File: config.mk
export PLATFORM = asap7
export DESIGN_NAME = l1_uc_arbiter_flat
export DESIGN_NICKNAME = d
export VERILOG_FILES = /design/src/rtl/l1_uc_arbiter_if.sv /design/src/rtl/l1_uc_arbiter.sv /design/src/flat_wrapper.sv
export SDC_FILE = /design/constraint.sdc
export NUM_CORES = 1
export LEC_CHECK = 0
export BUFFER_PORTS_ARGS = -buffer_cell BUFx2_ASAP7_75t_R
export CORE_ASPECT_RATIO = 1.5
export CORE_UTILIZATION = 45
export CORNER = WC
export CTS_BUF_LIST = BUFx2_ASAP7_75t_R
export DETAILED_ROUTE_END_ITERATION = 16
export PLACE_DENSITY_LB_ADDON = 0.3
export RECOVER_POWER = 100
export REMOVE_ABC_BUFFERS = 1
export SETUP_SLACK_MARGIN = 5.0
export SLEW_MARGIN = 40
export SYNTH_ARGS = -nofsm -noshare
export SYNTH_HDL_FRONTEND = slang
export SYNTH_SLANG_ARGS = --single-unit
File: constraint.sdc
# times in ps, capacitances in fF
create_clock -name clock_i -period 1240 [get_ports clock_i]
set_clock_uncertainty 5 [all_clocks]
set_input_delay 0 -clock clock_i [delete_from_list [all_inputs] [get_ports clock_i]]
set_output_delay 0 -clock clock_i [all_outputs]
set_load 0.5 [all_outputs]
File: src/rtl/l1_uc_arbiter_if.sv
// Transfer-channel bundle shared by the L1 uc ports and the txrx_buffer controller port.
// The master side issues transactions; the slave side answers and, toward an L1 cache, grants.
interface l1_uc_arbiter_if;
  logic        req;
  logic        block;
  logic        rw;
  logic [23:0] add;
  logic [31:0] wData;
  logic        write;
  logic        read;
  logic        grant;
  logic        writeReady;
  logic        readReady;
  logic [31:0] rData;
  logic        done;

  modport master (
    output req, block, rw, add, wData, write, read,
    input  writeReady, readReady, rData, done
  );

  modport slave (
    input  req, block, rw, add, wData, write, read,
    output grant, writeReady, readReady, rData, done
  );
endinterface

File: src/rtl/l1_uc_arbiter.sv
// Round-robin arbiter giving L1I (r0) or L1D (r1) the single buffer channel for a whole
// transaction, with a sticky watchdog flag for grants that never see a done pulse.
module l1_uc_arbiter #(
  parameter int TIMEOUT = 4096,
  parameter int TW      = 16
) (
  input  logic                  clock_i,
  input  logic                  reset_i,
  l1_uc_arbiter_if.slave        r0,
  l1_uc_arbiter_if.slave        r1,
  l1_uc_arbiter_if.master       m,
  output logic                  owner_o,
  output logic                  timeout_o
);

  typedef enum logic [1:0] {
    IDLE    = 2'd0,
    GRANT   = 2'd1,
    RELEASE = 2'd2
  } state_t;

  localparam bit            TIMEOUT_EN = (TIMEOUT != 0);
  localparam logic [TW-1:0] CNT_MAX    = '1;
  // The counter holds completed GRANT cycles, so the TIMEOUT-th cycle is seen at TIMEOUT-1.
  localparam logic [TW-1:0] CNT_HIT    = TW'(TIMEOUT - 1);

  state_t        state;
  logic          owner;
  logic          timeoutSticky;
  logic [TW-1:0] cnt;

  logic anyReq;
  logic ownerReq;
  logic pick;
  logic timeoutHit;

  assign anyReq   = r0.req | r1.req;
  assign ownerReq = owner ? r1.req : r0.req;
  // On a tie the requester that did not own the channel last time wins.
  assign pick     = (r0.req & r1.req) ? ~owner : r1.req;
  assign timeoutHit = TIMEOUT_EN && (state == GRANT) && (cnt == CNT_HIT);

  // NOTE: sequential state uses non-blocking assignments so every register samples pre-edge values.
  always_ff @(posedge clock_i) begin
    if (reset_i) begin
      state         <= IDLE;
      owner         <= 1'b1;
      cnt           <= '0;
      timeoutSticky <= 1'b0;
    end else begin
      if (timeoutHit) timeoutSticky <= 1'b1;
      unique case (state)
        IDLE: begin
          if (anyReq) begin
            state <= GRANT;
            owner <= pick;
            cnt   <= '0;
          end
        end
        GRANT: begin
          if (cnt != CNT_MAX) cnt <= cnt + 1'b1;
          if (m.done) state <= RELEASE;
        end
        RELEASE: begin
          if (!ownerReq) begin
            if (anyReq) begin
              state <= GRANT;
              owner <= pick;
              cnt   <= '0;
            end else begin
              state <= IDLE;
            end
          end
        end
        default: state <= IDLE;
      endcase
    end
  end

  assign owner_o   = owner;
  assign timeout_o = timeoutSticky | timeoutHit;
  assign r0.grant  = (state != IDLE) && !owner;
  assign r1.grant  = (state != IDLE) &&  owner;

  // NOTE: every output gets a default before the case logic, so no latch can be inferred.
  always_comb begin
    m.req         = 1'b0;
    m.block       = 1'b0;
    m.rw          = 1'b0;
    m.add         = '0;
    m.wData       = '0;
    m.write       = 1'b0;
    m.read        = 1'b0;
    r0.writeReady = 1'b0;
    r0.readReady  = 1'b0;
    r0.rData      = '0;
    r0.done       = 1'b0;
    r1.writeReady = 1'b0;
    r1.readReady  = 1'b0;
    r1.rData      = '0;
    r1.done       = 1'b0;
    if (state == GRANT) begin
      if (owner) begin
        m.req         = r1.req;
        m.block       = r1.block;
        m.rw          = r1.rw;
        m.add         = r1.add;
        m.wData       = r1.wData;
        m.write       = r1.write;
        m.read        = r1.read;
        r1.writeReady = m.writeReady;
        r1.readReady  = m.readReady;
        r1.rData      = m.rData;
        r1.done       = m.done;
      end else begin
        m.req         = r0.req;
        m.block       = r0.block;
        m.rw          = r0.rw;
        m.add         = r0.add;
        m.wData       = r0.wData;
        m.write       = r0.write;
        m.read        = r0.read;
        r0.writeReady = m.writeReady;
        r0.readReady  = m.readReady;
        r0.rData      = m.rData;
        r0.done       = m.done;
      end
    end
  end

  // Both L1 caches must never see the channel at the same time.
  assert property (@(posedge clock_i) disable iff (reset_i) !(r0.grant && r1.grant));
  // A done pulse reaches at most one requester.
  assert property (@(posedge clock_i) disable iff (reset_i) !(r0.done && r1.done));

endmodule

File: src/flat_wrapper.sv
// flat-port wrapper written by rule: the top's interface ports become plain ports
module l1_uc_arbiter_flat 
#(
  parameter int TIMEOUT = 4096,
  parameter int TW      = 16
)
  (clock_i, reset_i, owner_o, timeout_o, r0_req, r0_block, r0_rw, r0_add, r0_wData, r0_write, r0_read, r0_grant, r0_writeReady, r0_readReady, r0_rData, r0_done, r1_req, r1_block, r1_rw, r1_add, r1_wData, r1_write, r1_read, r1_grant, r1_writeReady, r1_readReady, r1_rData, r1_done, m_req, m_block, m_rw, m_add, m_wData, m_write, m_read, m_writeReady, m_readReady, m_rData, m_done);
  l1_uc_arbiter_if r0_i ();
  l1_uc_arbiter_if r1_i ();
  l1_uc_arbiter_if m_i ();
  input  logic clock_i;
  input  logic reset_i;
  output logic owner_o;
  output logic timeout_o;
  input wire logic [$bits(r0_i.req)-1:0] r0_req;
  input wire logic [$bits(r0_i.block)-1:0] r0_block;
  input wire logic [$bits(r0_i.rw)-1:0] r0_rw;
  input wire logic [$bits(r0_i.add)-1:0] r0_add;
  input wire logic [$bits(r0_i.wData)-1:0] r0_wData;
  input wire logic [$bits(r0_i.write)-1:0] r0_write;
  input wire logic [$bits(r0_i.read)-1:0] r0_read;
  output wire logic [$bits(r0_i.grant)-1:0] r0_grant;
  output wire logic [$bits(r0_i.writeReady)-1:0] r0_writeReady;
  output wire logic [$bits(r0_i.readReady)-1:0] r0_readReady;
  output wire logic [$bits(r0_i.rData)-1:0] r0_rData;
  output wire logic [$bits(r0_i.done)-1:0] r0_done;
  input wire logic [$bits(r1_i.req)-1:0] r1_req;
  input wire logic [$bits(r1_i.block)-1:0] r1_block;
  input wire logic [$bits(r1_i.rw)-1:0] r1_rw;
  input wire logic [$bits(r1_i.add)-1:0] r1_add;
  input wire logic [$bits(r1_i.wData)-1:0] r1_wData;
  input wire logic [$bits(r1_i.write)-1:0] r1_write;
  input wire logic [$bits(r1_i.read)-1:0] r1_read;
  output wire logic [$bits(r1_i.grant)-1:0] r1_grant;
  output wire logic [$bits(r1_i.writeReady)-1:0] r1_writeReady;
  output wire logic [$bits(r1_i.readReady)-1:0] r1_readReady;
  output wire logic [$bits(r1_i.rData)-1:0] r1_rData;
  output wire logic [$bits(r1_i.done)-1:0] r1_done;
  output wire logic [$bits(m_i.req)-1:0] m_req;
  output wire logic [$bits(m_i.block)-1:0] m_block;
  output wire logic [$bits(m_i.rw)-1:0] m_rw;
  output wire logic [$bits(m_i.add)-1:0] m_add;
  output wire logic [$bits(m_i.wData)-1:0] m_wData;
  output wire logic [$bits(m_i.write)-1:0] m_write;
  output wire logic [$bits(m_i.read)-1:0] m_read;
  input wire logic [$bits(m_i.writeReady)-1:0] m_writeReady;
  input wire logic [$bits(m_i.readReady)-1:0] m_readReady;
  input wire logic [$bits(m_i.rData)-1:0] m_rData;
  input wire logic [$bits(m_i.done)-1:0] m_done;
  assign r0_i.req = r0_req;
  assign r0_i.block = r0_block;
  assign r0_i.rw = r0_rw;
  assign r0_i.add = r0_add;
  assign r0_i.wData = r0_wData;
  assign r0_i.write = r0_write;
  assign r0_i.read = r0_read;
  assign r0_grant = r0_i.grant;
  assign r0_writeReady = r0_i.writeReady;
  assign r0_readReady = r0_i.readReady;
  assign r0_rData = r0_i.rData;
  assign r0_done = r0_i.done;
  assign r1_i.req = r1_req;
  assign r1_i.block = r1_block;
  assign r1_i.rw = r1_rw;
  assign r1_i.add = r1_add;
  assign r1_i.wData = r1_wData;
  assign r1_i.write = r1_write;
  assign r1_i.read = r1_read;
  assign r1_grant = r1_i.grant;
  assign r1_writeReady = r1_i.writeReady;
  assign r1_readReady = r1_i.readReady;
  assign r1_rData = r1_i.rData;
  assign r1_done = r1_i.done;
  assign m_req = m_i.req;
  assign m_block = m_i.block;
  assign m_rw = m_i.rw;
  assign m_add = m_i.add;
  assign m_wData = m_i.wData;
  assign m_write = m_i.write;
  assign m_read = m_i.read;
  assign m_i.writeReady = m_writeReady;
  assign m_i.readReady = m_readReady;
  assign m_i.rData = m_rData;
  assign m_i.done = m_done;
  l1_uc_arbiter #(.TIMEOUT(TIMEOUT), .TW(TW)) u_core (.clock_i(clock_i), .reset_i(reset_i), .r0(r0_i), .r1(r1_i), .m(m_i), .owner_o(owner_o), .timeout_o(timeout_o));
endmodule
==> reports/results.ini, run 1 <==
[logic_synthesis]
yosys_warnings = 1
yosysMostFrequentCell = AND2x2
synthArstFlopShare_pct = 0
yosysTopAreaCell = AND2x2
synthDistinctLibCells = 27
yosys.area.top_type_share_pct = 25.6
synthTopCellsByCount = AND2x2 (124), AND3x1 (71), AO21x1 (67)
synth.yosys.seq_area_share_pct = 13.8
ys_top_cells_by_area = AND2x2 (26%), AND3x1 (15%), AO21x1 (14%), DFFHQNx1 (14%), BUFx2 (6.4%)
synth_area_um2 = 42.3
netlist_instances = 426
syn_avg_cell_area_um2 = 0.0994
synth-seq-cells = 20
synth_ff_type = DFFHQNx1

[final_layout]
design_area_um2 = 63.8
final_util_pct = 69.7
fin_nets = 850
syn_to_final_growth_pct = 50.6
multiInputGateArea_um2 = 32.5
layout-drive-gt1-share_pct = 65.4
ff_latch_area_um2 = 5.83
final.fill_count = 535
num_antenna_cells = 0

[placed_design]
globalplace.congestion = 0.598
place.port_buffers = 293
place_area_um2 = 63.7
dp.final_hpwl_um = 1380

[critical_path]
startpoint_type = register
worstPathRequired_ps = 1235
end_kind = output port
crit_chain = INVx1, AND2x2, BUFx2, BUFx2, BUFx2, AND3x1, BUFx2
crit_slowest_cell = BUFx2
path_class = reg -> out
slowest_delay_ps = 165
cp_common_cell = BUFx2
crit_arrival_ps = 817
cp_max_fo = 54

[floorplanning]
rows = 43
io_pins = 294
core_area_um2 = 91.5
initial_core_util_pct = 46.3
die_area_um2 = 138
die_x_um = 9.92
die_h_um = 13.9

[cts]
clk_latency_ps = 70
cts_htree_levels = 1
cts_sinks = 20
cts_setup_buffers = 0
cts_tree = built
post_cts_resized = 0
cts_buffer_depth = 2
cts_buffers = 3
cts.clk_slew.worst_paths_ps = 54
cts_root_buf = BUFx2

[global_route]
grt_pass1_vias = 4637
grt_pass1_wl_um = 2430
grt.total_usage_pct = 13.6
grt.overflow.total = 0
grt_max_degree = 71

[power_and_ir_drop]
ir_drop_uv = 611
p_per_area_mw_per_mm2 = 1050
leakagePower_nw = 954

[timing]
period_needed_ps = 822
finalSetupViolations = 0
post-route-period-util_pct = 66.3
max_freq_mhz = 1220
slew_headroom_pct = -15.6
rsz0062_at_grt = no
finalHoldViolations = 0
setup_tns_ps = 0
worst_pin_slew_ps = 370
slew_viol_final = 95

[flow_run]
maxCapViolations = 0

[routing]
dr_total_vias = 5077
drc = 0
first_iter_violations = 95
via_per_inst = 6.54
routedWlPerCell_um = 2.13
drt_wl_total_um = 1650
ant_nets = 0
drt_first_pass_iters = 4

[outcome]
status = finished, violations left
violations = slew limit

[hold_path]
min_path_type = in -> reg

-- registers in the layout, indices dropped and copies added (netlist names) --
signal / cells
u_core.owner_o: 1
u_core.timeoutSticky: 1
u_core.cnt: 16
u_core.state: 2
-- final timing paths --
check                  startpoint             end  slack, ps  cells past startpoint
setup / recovery  u_core.state[0]    r0_rData[10]        418                      7
hold / removal             r1_req  u_core.owner_o          5                      3
setup reg to reg   u_core.owner_o  u_core.cnt[10]        594                      5
hold reg to reg    u_core.cnt[10]  u_core.cnt[10]         90                      1
-- layout by cell type, fill, tap and decap left out, drive strengths merged --
cell type	instances
DFFHQN	20
BUF	307
AO221	1
NOR2	8
OR5	3
OA211	1
AND3	71
OR4	5
INV	10
AOI221	1
AND2	124
OAI21	2
AO21	67
AOI211	2
OR2	6
NAND2	11
OA21	9
AND5	1
AOI21	15
OR3	21
OA31	1
XNOR2	1
NOR3	3
-- routing by layer --
| layer | wire length [µm] | vias up | global-route usage, % |
|---|---|---|---|
| M6 | 0 | 0 | 0 |
| M1 | - | 1976 | - |
| M4 | 301 | 162 | 6.94 |
| M5 | 160 | 0 | 6.97 |
| M7 | 0 | - | 0 |
| M3 | 718 | 503 | 25.8 |
| M2 | 468 | 2436 | 27.3 |
-- power by group --
| group | switching, mW | internal [mW] |
|---|---|---|
| combinational | 0.0176 | 0.0247 |
| clock | 0.00473 | 0.00256 |
| sequential | 0.00122 | 0.0153 |
-- critical path, delay by kind of cell, from the launching register on --
kind	cells	cell delay [ps]
flops	1	110
buf+inv	5	473
simple gates	2	138
-- cell type report --
type                       instances  area share [%]
inverter                          10           0.777
timing repair buffer             303            34.6
multi-input combinational        353            51.0
clock buffer                       4           0.457
sequential                        20            9.15
tap                               86            3.93
-- timing repair --
item | CTS | global route
hold buffers | 5 | 0
hold endpoints to repair | 15 | 0
endpoints found under the setup margin | 0 | 0
-- cell families after synthesis --
group / count (synthesis) / synth area share (%)
buf+inv: 53 / 9.37
simple gates: 253 / 53.3
compound gates: 99 / 23.1
xor+xnor: 1 / 0.379
flops: 20 / 13.8
-- through the flow --
stage	total power [mW]	hold slack, ps	worst slack (ps)	instances
after global routing	0.0695	5.43	396	776
after global placement	0.0594	48.4	675	765
final	0.0671	5.48	418	776
after floorplan	0.0440	-13.7	37.3	383
after CTS	0.0674	5.45	631	776
after detailed placement	0.0607	49.7	669	767
(Power assumes the default switching activity.)
==> run 2, diff against run 1 <==
--- a/config.mk
+++ b/config.mk
@@ -7,7 +7,7 @@
 export LEC_CHECK = 0
 export BUFFER_PORTS_ARGS = -buffer_cell BUFx2_ASAP7_75t_R
 export CORE_ASPECT_RATIO = 1.5
-export CORE_UTILIZATION = 45
+export CORE_UTILIZATION = 41
 export CORNER = WC
 export CTS_BUF_LIST = BUFx2_ASAP7_75t_R
 export DETAILED_ROUTE_END_ITERATION = 16
==> constraint.sdc (replaced) <==
# times in ps, capacitances in fF
create_clock -name clock_i -period 785 [get_ports clock_i]
set_clock_uncertainty 5 [all_clocks]
set_input_delay 0 -clock clock_i [delete_from_list [all_inputs] [get_ports clock_i]]
set_output_delay 0 -clock clock_i [all_outputs]
set_load 0.5 [all_outputs]
==> run 2 against run 1 <==
Against the previous run:
- the flow now finishes without violations
- cell area grew 1.7%
- sequential power grew 60%
- utilization shrank 5.1 points
- register-to-register slack lost 390 ps
- critical path depth shrank 2
- critical path type unchanged
- via count is essentially flat
- cell count grew 0.90%
- global-route usage shrank 0.45 points
==> reports/results.ini, run 2 (synthesis gave the netlist of run 1 again) <==
[critical_path]
end_kind = output port
cp_max_fo = 57  ; +5.6%
crit_arrival_ps = 653  ; -164 ps
path_class = reg -> out
startpoint_type = register
worstPathRequired_ps = 780  ; -455 ps

[floorplanning]
initial_core_util_pct = 42.2  ; -4.1 points
core_area_um2 = 100  ; +9.7%
die_h_um = 14.4  ; +4.1%
rows = 45  ; +4.7%
die_area_um2 = 149  ; +8.0%
die_x_um = 10.3  ; +3.8%
io_pins = 294  ; unchanged

[power_and_ir_drop]
p_per_area_mw_per_mm2 = 1650  ; +57%
ir_drop_uv = 657  ; +7.5%
switchingPower_mw = 0.0377  ; +60%
power_frac_comb_pct = 64.6  ; +0.2 points
power_frac_clock_pct = 10.5  ; -0.4 points
internal_power_mw = 0.0686  ; +61%
leakagePower_nw = 986  ; +3.4%
finalPower_mw = 0.107  ; +60%
seqPwrFrac_pct = 24.8  ; about the same
p_sw_share_pct = 35.1  ; about the same

[global_route]
grt_max_degree = 58  ; -18%
grt_pass1_wl_um = 2530  ; +4.1%
grt.total_usage_pct = 13.2  ; -0.45 points
grt.overflow.total = 0  ; unchanged
grt_pass1_vias = 4732  ; +2.0%

[placed_design]
dp_slack_ps = 209  ; -460 ps
post-place-cells = 771  ; +0.52%
place_area_um2 = 63.8  ; +0.14%
globalplace.congestion = 0.601  ; +0.52%
place.port_buffers = 293  ; unchanged
dp.final_hpwl_um = 1420  ; +2.9%

[final_layout]
fin_nets = 853  ; +0.35%
largest_register = u_core.cnt
design_area_um2 = 64.9  ; +1.7%
fin_cells = 783  ; +0.90%
final.fill_count = 635  ; +19%
mostFrequentLayoutCells = BUFx2 (305), AND2x2 (124), AND3x1 (71)
top_regs = u_core.cnt: 16 flops, u_core.state: 2 flops
layout-drive-gt1-share_pct = 65.7  ; +0.29 points
layout_commonest_cell = BUFx2
final_util_pct = 64.6  ; -5.1 points
num_antenna_cells = 0  ; unchanged
syn_to_final_growth_pct = 53.2
largest_reg_flops = 16  ; unchanged

[timing]
period_needed_ps = 658
finalSetupViolations = 0  ; unchanged
post-route-period-util_pct = 83.8
max_freq_mhz = 1520
whs_ps = 2.08  ; -3.39 ps
slew_headroom_pct = 30.8  ; +46 points
setup_tns_ps = 0  ; unchanged
rsz0062_at_grt = no
finalHoldViolations = 0  ; unchanged
slew_viol_final = 0  ; -100%
worst_pin_slew_ps = 221  ; -149 ps
fin_ws_ps = 127  ; -291 ps

[cts]
cts_buffer_depth = 2  ; unchanged
post_cts_resized = 0  ; unchanged
cts_setup_buffers = 0  ; unchanged
clk_latency_ps = 71  ; about the same
postCtsHoldBufs = 4  ; -1
cts_buffers = 3  ; unchanged
cts_htree_levels = 1  ; unchanged
cts.clk_slew.worst_paths_ps = 49  ; -5 ps
cts_sinks = 20  ; unchanged
cts_root_buf = BUFx2
cts_tree = built

[outcome]
status = finished, final reports clean

[routing]
dr_wl_m3_um = 710  ; -1.1%
dr_total_vias = 5078  ; +0.020%
via_per_inst = 6.49  ; -0.87%
drt_wl_total_um = 1700  ; +3.0%
ant_nets = 0  ; unchanged
drc = 0  ; unchanged
routedWlPerCell_um = 2.17  ; +2.1%
drt_first_pass_iters = 4  ; unchanged
wl_m2_um = 501  ; +7.1%
wl_m4_um = 327  ; +8.6%
first_iter_violations = 184  ; +94%

[flow_run]
maxCapViolations = 0  ; unchanged

[hold_path]
min_path_type = in -> reg

run 2: routing by layer:
layer / vias up / share of wire, % / GRT usage, %
M5: 4 / 9.4 / 6.36
M3: 496 / 42 / 24.2
M1: 1982 / - / -
M2: 2433 / 29 / 26.3
M7: - / 0 / 0
M6: 2 / 0 / 0
M4: 161 / 19 / 8.02
run 2: cell type report:
class	count	area [µm²]	share of cell area (%)
clock buffers	4	0.292	0.450
inverters	10	0.481	0.742
multi-input cells	353	32.5	50.2
flip-flops and latches	20	5.86	9.04
well taps	90	2.62	4.05
repair buffers	306	23.1	35.5
run 2: worst max-delay path, cell delays in order, from the launching register on:
cell and delay, ps:
DFFHQNx3 194, INVx4 117, BUFx2 141, AO21x1 52, AND2x2 29, BUFx2 27
run 2: final timing paths:
path                            cells past startpoint         endpoint  slack, ps            from
worst max-delay path                                5        m_add[15]        127  u_core.owner_o
worst max register to register                      5   u_core.owner_o        205  u_core.owner_o
worst min register to register                      1   u_core.cnt[10]         96  u_core.cnt[10]
worst min-delay path                                4  u_core.state[0]          2          m_done
run 2: power by group through the flow:
stage,clock [mW],sequential (mW),combinational [mW]
2_1_floorplan,0,0.0286,0.0406
3_3_place_gp,0,0.0276,0.0658
3_5_place_dp,0,0.0277,0.0679
4_1_cts,0.0112,0.0266,0.0684
5_1_grt,0.0119,0.0268,0.0724
6_report,0.0113,0.0266,0.0693
==> run 3, diff against run 2 <==
--- a/config.mk
+++ b/config.mk
@@ -5,9 +5,10 @@
 export SDC_FILE = /design/constraint.sdc
 export NUM_CORES = 1
 export LEC_CHECK = 0
+export ABC_AREA = 1
 export BUFFER_PORTS_ARGS = -buffer_cell BUFx2_ASAP7_75t_R
 export CORE_ASPECT_RATIO = 1.5
-export CORE_UTILIZATION = 41
+export CORE_UTILIZATION = 39
 export CORNER = WC
 export CTS_BUF_LIST = BUFx2_ASAP7_75t_R
 export DETAILED_ROUTE_END_ITERATION = 16
==> constraint.sdc (replaced) <==
# times in ps, capacitances in fF
create_clock -name clock_i -period 610 [get_ports clock_i]
set_clock_uncertainty 5 [all_clocks]
set_input_delay 0 -clock clock_i [delete_from_list [all_inputs] [get_ports clock_i]]
set_output_delay 0 -clock clock_i [all_outputs]
set_load 0.5 [all_outputs]
==> run 3 against run 2 <==
Against the previous run:
- the run now ends with slew limit unresolved
- synthesized cell count shrank 21%
- combinational power down 6.6%
- sequential cell count unchanged
- register-to-register slack got worse by 120 ps
- total power rose by 4.1%
- first-iteration DRC count down 15%
- area after synthesis decreased by 14%
- via count decreased by 10%
- non-clock buffer count grew 2
- worst hold slack better by 4.3 ps
- die area decreased by 8.1%
- critical endpoint is now r0_rData[13]
- largest power group unchanged
==> reports/results.ini, run 3 <==
[routing]
dr_total_vias = 4546  ; -10%
first_iter_violations = 156  ; -15%
ant_nets = 0  ; unchanged
routedWlPerCell_um = 2.25  ; +3.7%
drt_first_pass_iters = 4  ; unchanged
drc = 0  ; unchanged
via_per_inst = 6.47  ; -0.29%
drt_wl_total_um = 1580  ; -6.9%

[logic_synthesis]
yosysMostFrequentCell = AND3x1
synth_area_um2 = 36.4  ; -14%
yosys.area.top_type_share_pct = 21.6  ; -4.0 points
ys_top_cells_by_area = AO22x1 (22%), AND3x1 (18%), DFFHQNx1 (16%), NAND2x1 (7.4%), AOI21x1 (7.4%)
synth_ff_type = DFFHQNx1
netlist_instances = 337  ; -21%
synthDistinctLibCells = 22  ; -19%
synthArstFlopShare_pct = 0  ; unchanged
synth.yosys.seq_area_share_pct = 16.0  ; +2.2 points
yosysTopAreaCell = AO22x1
syn_avg_cell_area_um2 = 0.108  ; +8.7%
synth-seq-cells = 20  ; unchanged
synthTopCellsByCount = AND3x1 (73), AO22x1 (60), BUFx2 (31), NAND2x1 (31), INVx1 (27)
yosys_warnings = 1  ; unchanged

[cts]
cts_root_buf = BUFx2
post_cts_resized = 0  ; unchanged
cts_tree = built
cts_setup_buffers = 0  ; unchanged
cts.clk_slew.worst_paths_ps = 57  ; +8 ps
cts_sinks = 20  ; unchanged
cts_buffer_depth = 2  ; unchanged
cts_buffers = 3  ; unchanged
cts_htree_levels = 1  ; unchanged
clk_latency_ps = 70  ; about the same

[flow_run]
maxCapViolations = 0  ; unchanged

[timing]
finalHoldViolations = 0  ; unchanged
period_needed_ps = 569
slew_viol_final = 78  ; +78
rsz0062_at_grt = no
finalSetupViolations = 0  ; unchanged
post-route-period-util_pct = 93.3
slew_headroom_pct = -28.4  ; -59 points
worst_pin_slew_ps = 411  ; +190 ps
fin_ws_ps = 40.9  ; -86.0 ps
max_freq_mhz = 1760
setup_tns_ps = 0  ; unchanged

[global_route]
grt.total_usage_pct = 12.9  ; -0.22 points
use_m4_pct = 10.2  ; +2.2 points
m3_usage_pct = 23.0  ; -1.2 points
grt_pass1_wl_um = 2250  ; -11%
grt_pass1_vias = 4075  ; -14%
busiest_layer = M2
grt.overflow.total = 0  ; unchanged
grt_max_degree = 78  ; +34%
grtUsagem2_pct = 25.4  ; -0.97 points

[final_layout]
mostFrequentLayoutCells = BUFx2 (309), AND3x1 (73), AO22x1 (60)
ff_latch_area_um2 = 5.85  ; -0.25%
largest_register = u_core.cnt
fin_cells = 703  ; -10%
top_regs = u_core.cnt: 16 flops, u_core.state: 2 flops
syn_to_final_growth_pct = 62.3
final_util_pct = 65.0  ; +0.40 points
layout-drive-gt1-share_pct = 53.2  ; -12 points
final.fill_count = 556  ; -12%
largest_reg_flops = 16  ; unchanged
num_antenna_cells = 0  ; unchanged
fin_nets = 777  ; -8.9%
multiInputGateArea_um2 = 26.8  ; -18%
design_area_um2 = 59.1  ; -8.9%
layout_commonest_cell = BUFx2

[hold_path]
min_path_type = in -> reg
hold_start = reset_i

[critical_path]
worstPathRequired_ps = 605  ; -175 ps
cp_max_fo = 77  ; +35%
timing.rr.start = u_core.cnt[0]
crit_start = u_core.state[1]
end_kind = output port
startpoint_type = register
crit_arrival_ps = 564  ; -89 ps
path_class = reg -> out

[power_and_ir_drop]
seqPwrFrac_pct = 29.4  ; +4.6 points
leakagePower_nw = 781  ; -21%
p_per_area_mw_per_mm2 = 1890  ; +14%
power_frac_clock_pct = 12.7  ; +2.2 points
p_sw_share_pct = 35.8  ; +0.66 points
power_frac_comb_pct = 57.9  ; -6.7 points
switchingPower_mw = 0.0400  ; +6.1%
ir_drop_uv = 755  ; +15%
internal_power_mw = 0.0709  ; +3.4%

[floorplanning]
die_h_um = 13.8  ; -4.3%
die_area_um2 = 137  ; -8.1%
initial_core_util_pct = 40.0  ; -2.1 points
rows = 43  ; -4.4%
io_pins = 294  ; unchanged
die_x_um = 9.89  ; -4.0%
core_area_um2 = 90.9  ; -9.4%

[placed_design]
place.port_buffers = 293  ; unchanged
place_area_um2 = 58.5  ; -8.3%
dp_slack_ps = 156  ; -53.1 ps
globalplace.congestion = 0.657  ; +9.4%
dp.final_hpwl_um = 1370  ; -3.2%
post-place-cells = 691  ; -10%

[outcome]
status = finished, violations left
violations = slew limit

-- run 3: layout make-up --
cell class,count,share of cell area (%)
clock buffers,3,0.370
clock inverters,1,0.0987
inverters,28,2.07
multi-input cells,257,45.3
flip-flops and latches,20,9.89
well taps,86,4.24
repair buffers,308,38.0
-- run 3: logic make-up after synthesis --
logic type                Yosys count  synth area share [%]
and+or+nand+nor                   151                  38.0
DFF                                20                  16.0
AOI/OAI and AO/OA                 104                  35.0
buffers and inverters              60                  10.0
xor gates and xnor gates            2                 0.881
-- run 3: metrics by stage --
stage                     power, mW  hold WS [ps]
after floorplan              0.0622         -13.7
after global placement       0.0973          47.7
after detailed placement     0.0979          48.6
after CTS                     0.112          5.89
after global routing          0.116          8.95
final                         0.112          6.34
-- run 3: per-layer routing --
layer / wire length, µm / vias to the layer above
M1: - / 1757
M5: 137 / 0
M6: 0 / 0
M2: 464 / 2168
M3: 656 / 467
M4: 323 / 154
M7: 0 / -
-- run 3: path summary, 6_finish.rpt --
check / end / slack [ps] / depth (start not counted)
max: r0_rData[13] / 41 / 5
max reg2reg: u_core.cnt[4] / 82 / 8
min: u_core.timeoutSticky / 6 / 3
min reg2reg: u_core.timeoutSticky / 76 / 1
-- run 3: what timing repair did --
| action | in CTS | in global routing |
|---|---|---|
| endpoints found under the hold margin | 16 | 0 |
| hold buffers | 8 | 0 |
| endpoints found under the setup margin | 0 | 0 |
-- run 3: worst max-delay path: stages, from the launching register on --
cell and delay, ps:
DFFHQNx1 96, INVx1 39, NOR2x2 24, BUFx2 196, AND3x1 96, BUFx2 32
-- run 3: power groups by stage --
stage	logic [mW]	registers, mW	clock network (mW)
3_5_place_dp	0.0636	0.0343	0
6_report	0.0647	0.0328	0.0141
2_1_floorplan	0.0274	0.0348	0
5_1_grt	0.0679	0.0330	0.0151
3_3_place_gp	0.0630	0.0342	0
4_1_cts	0.0645	0.0330	0.0143
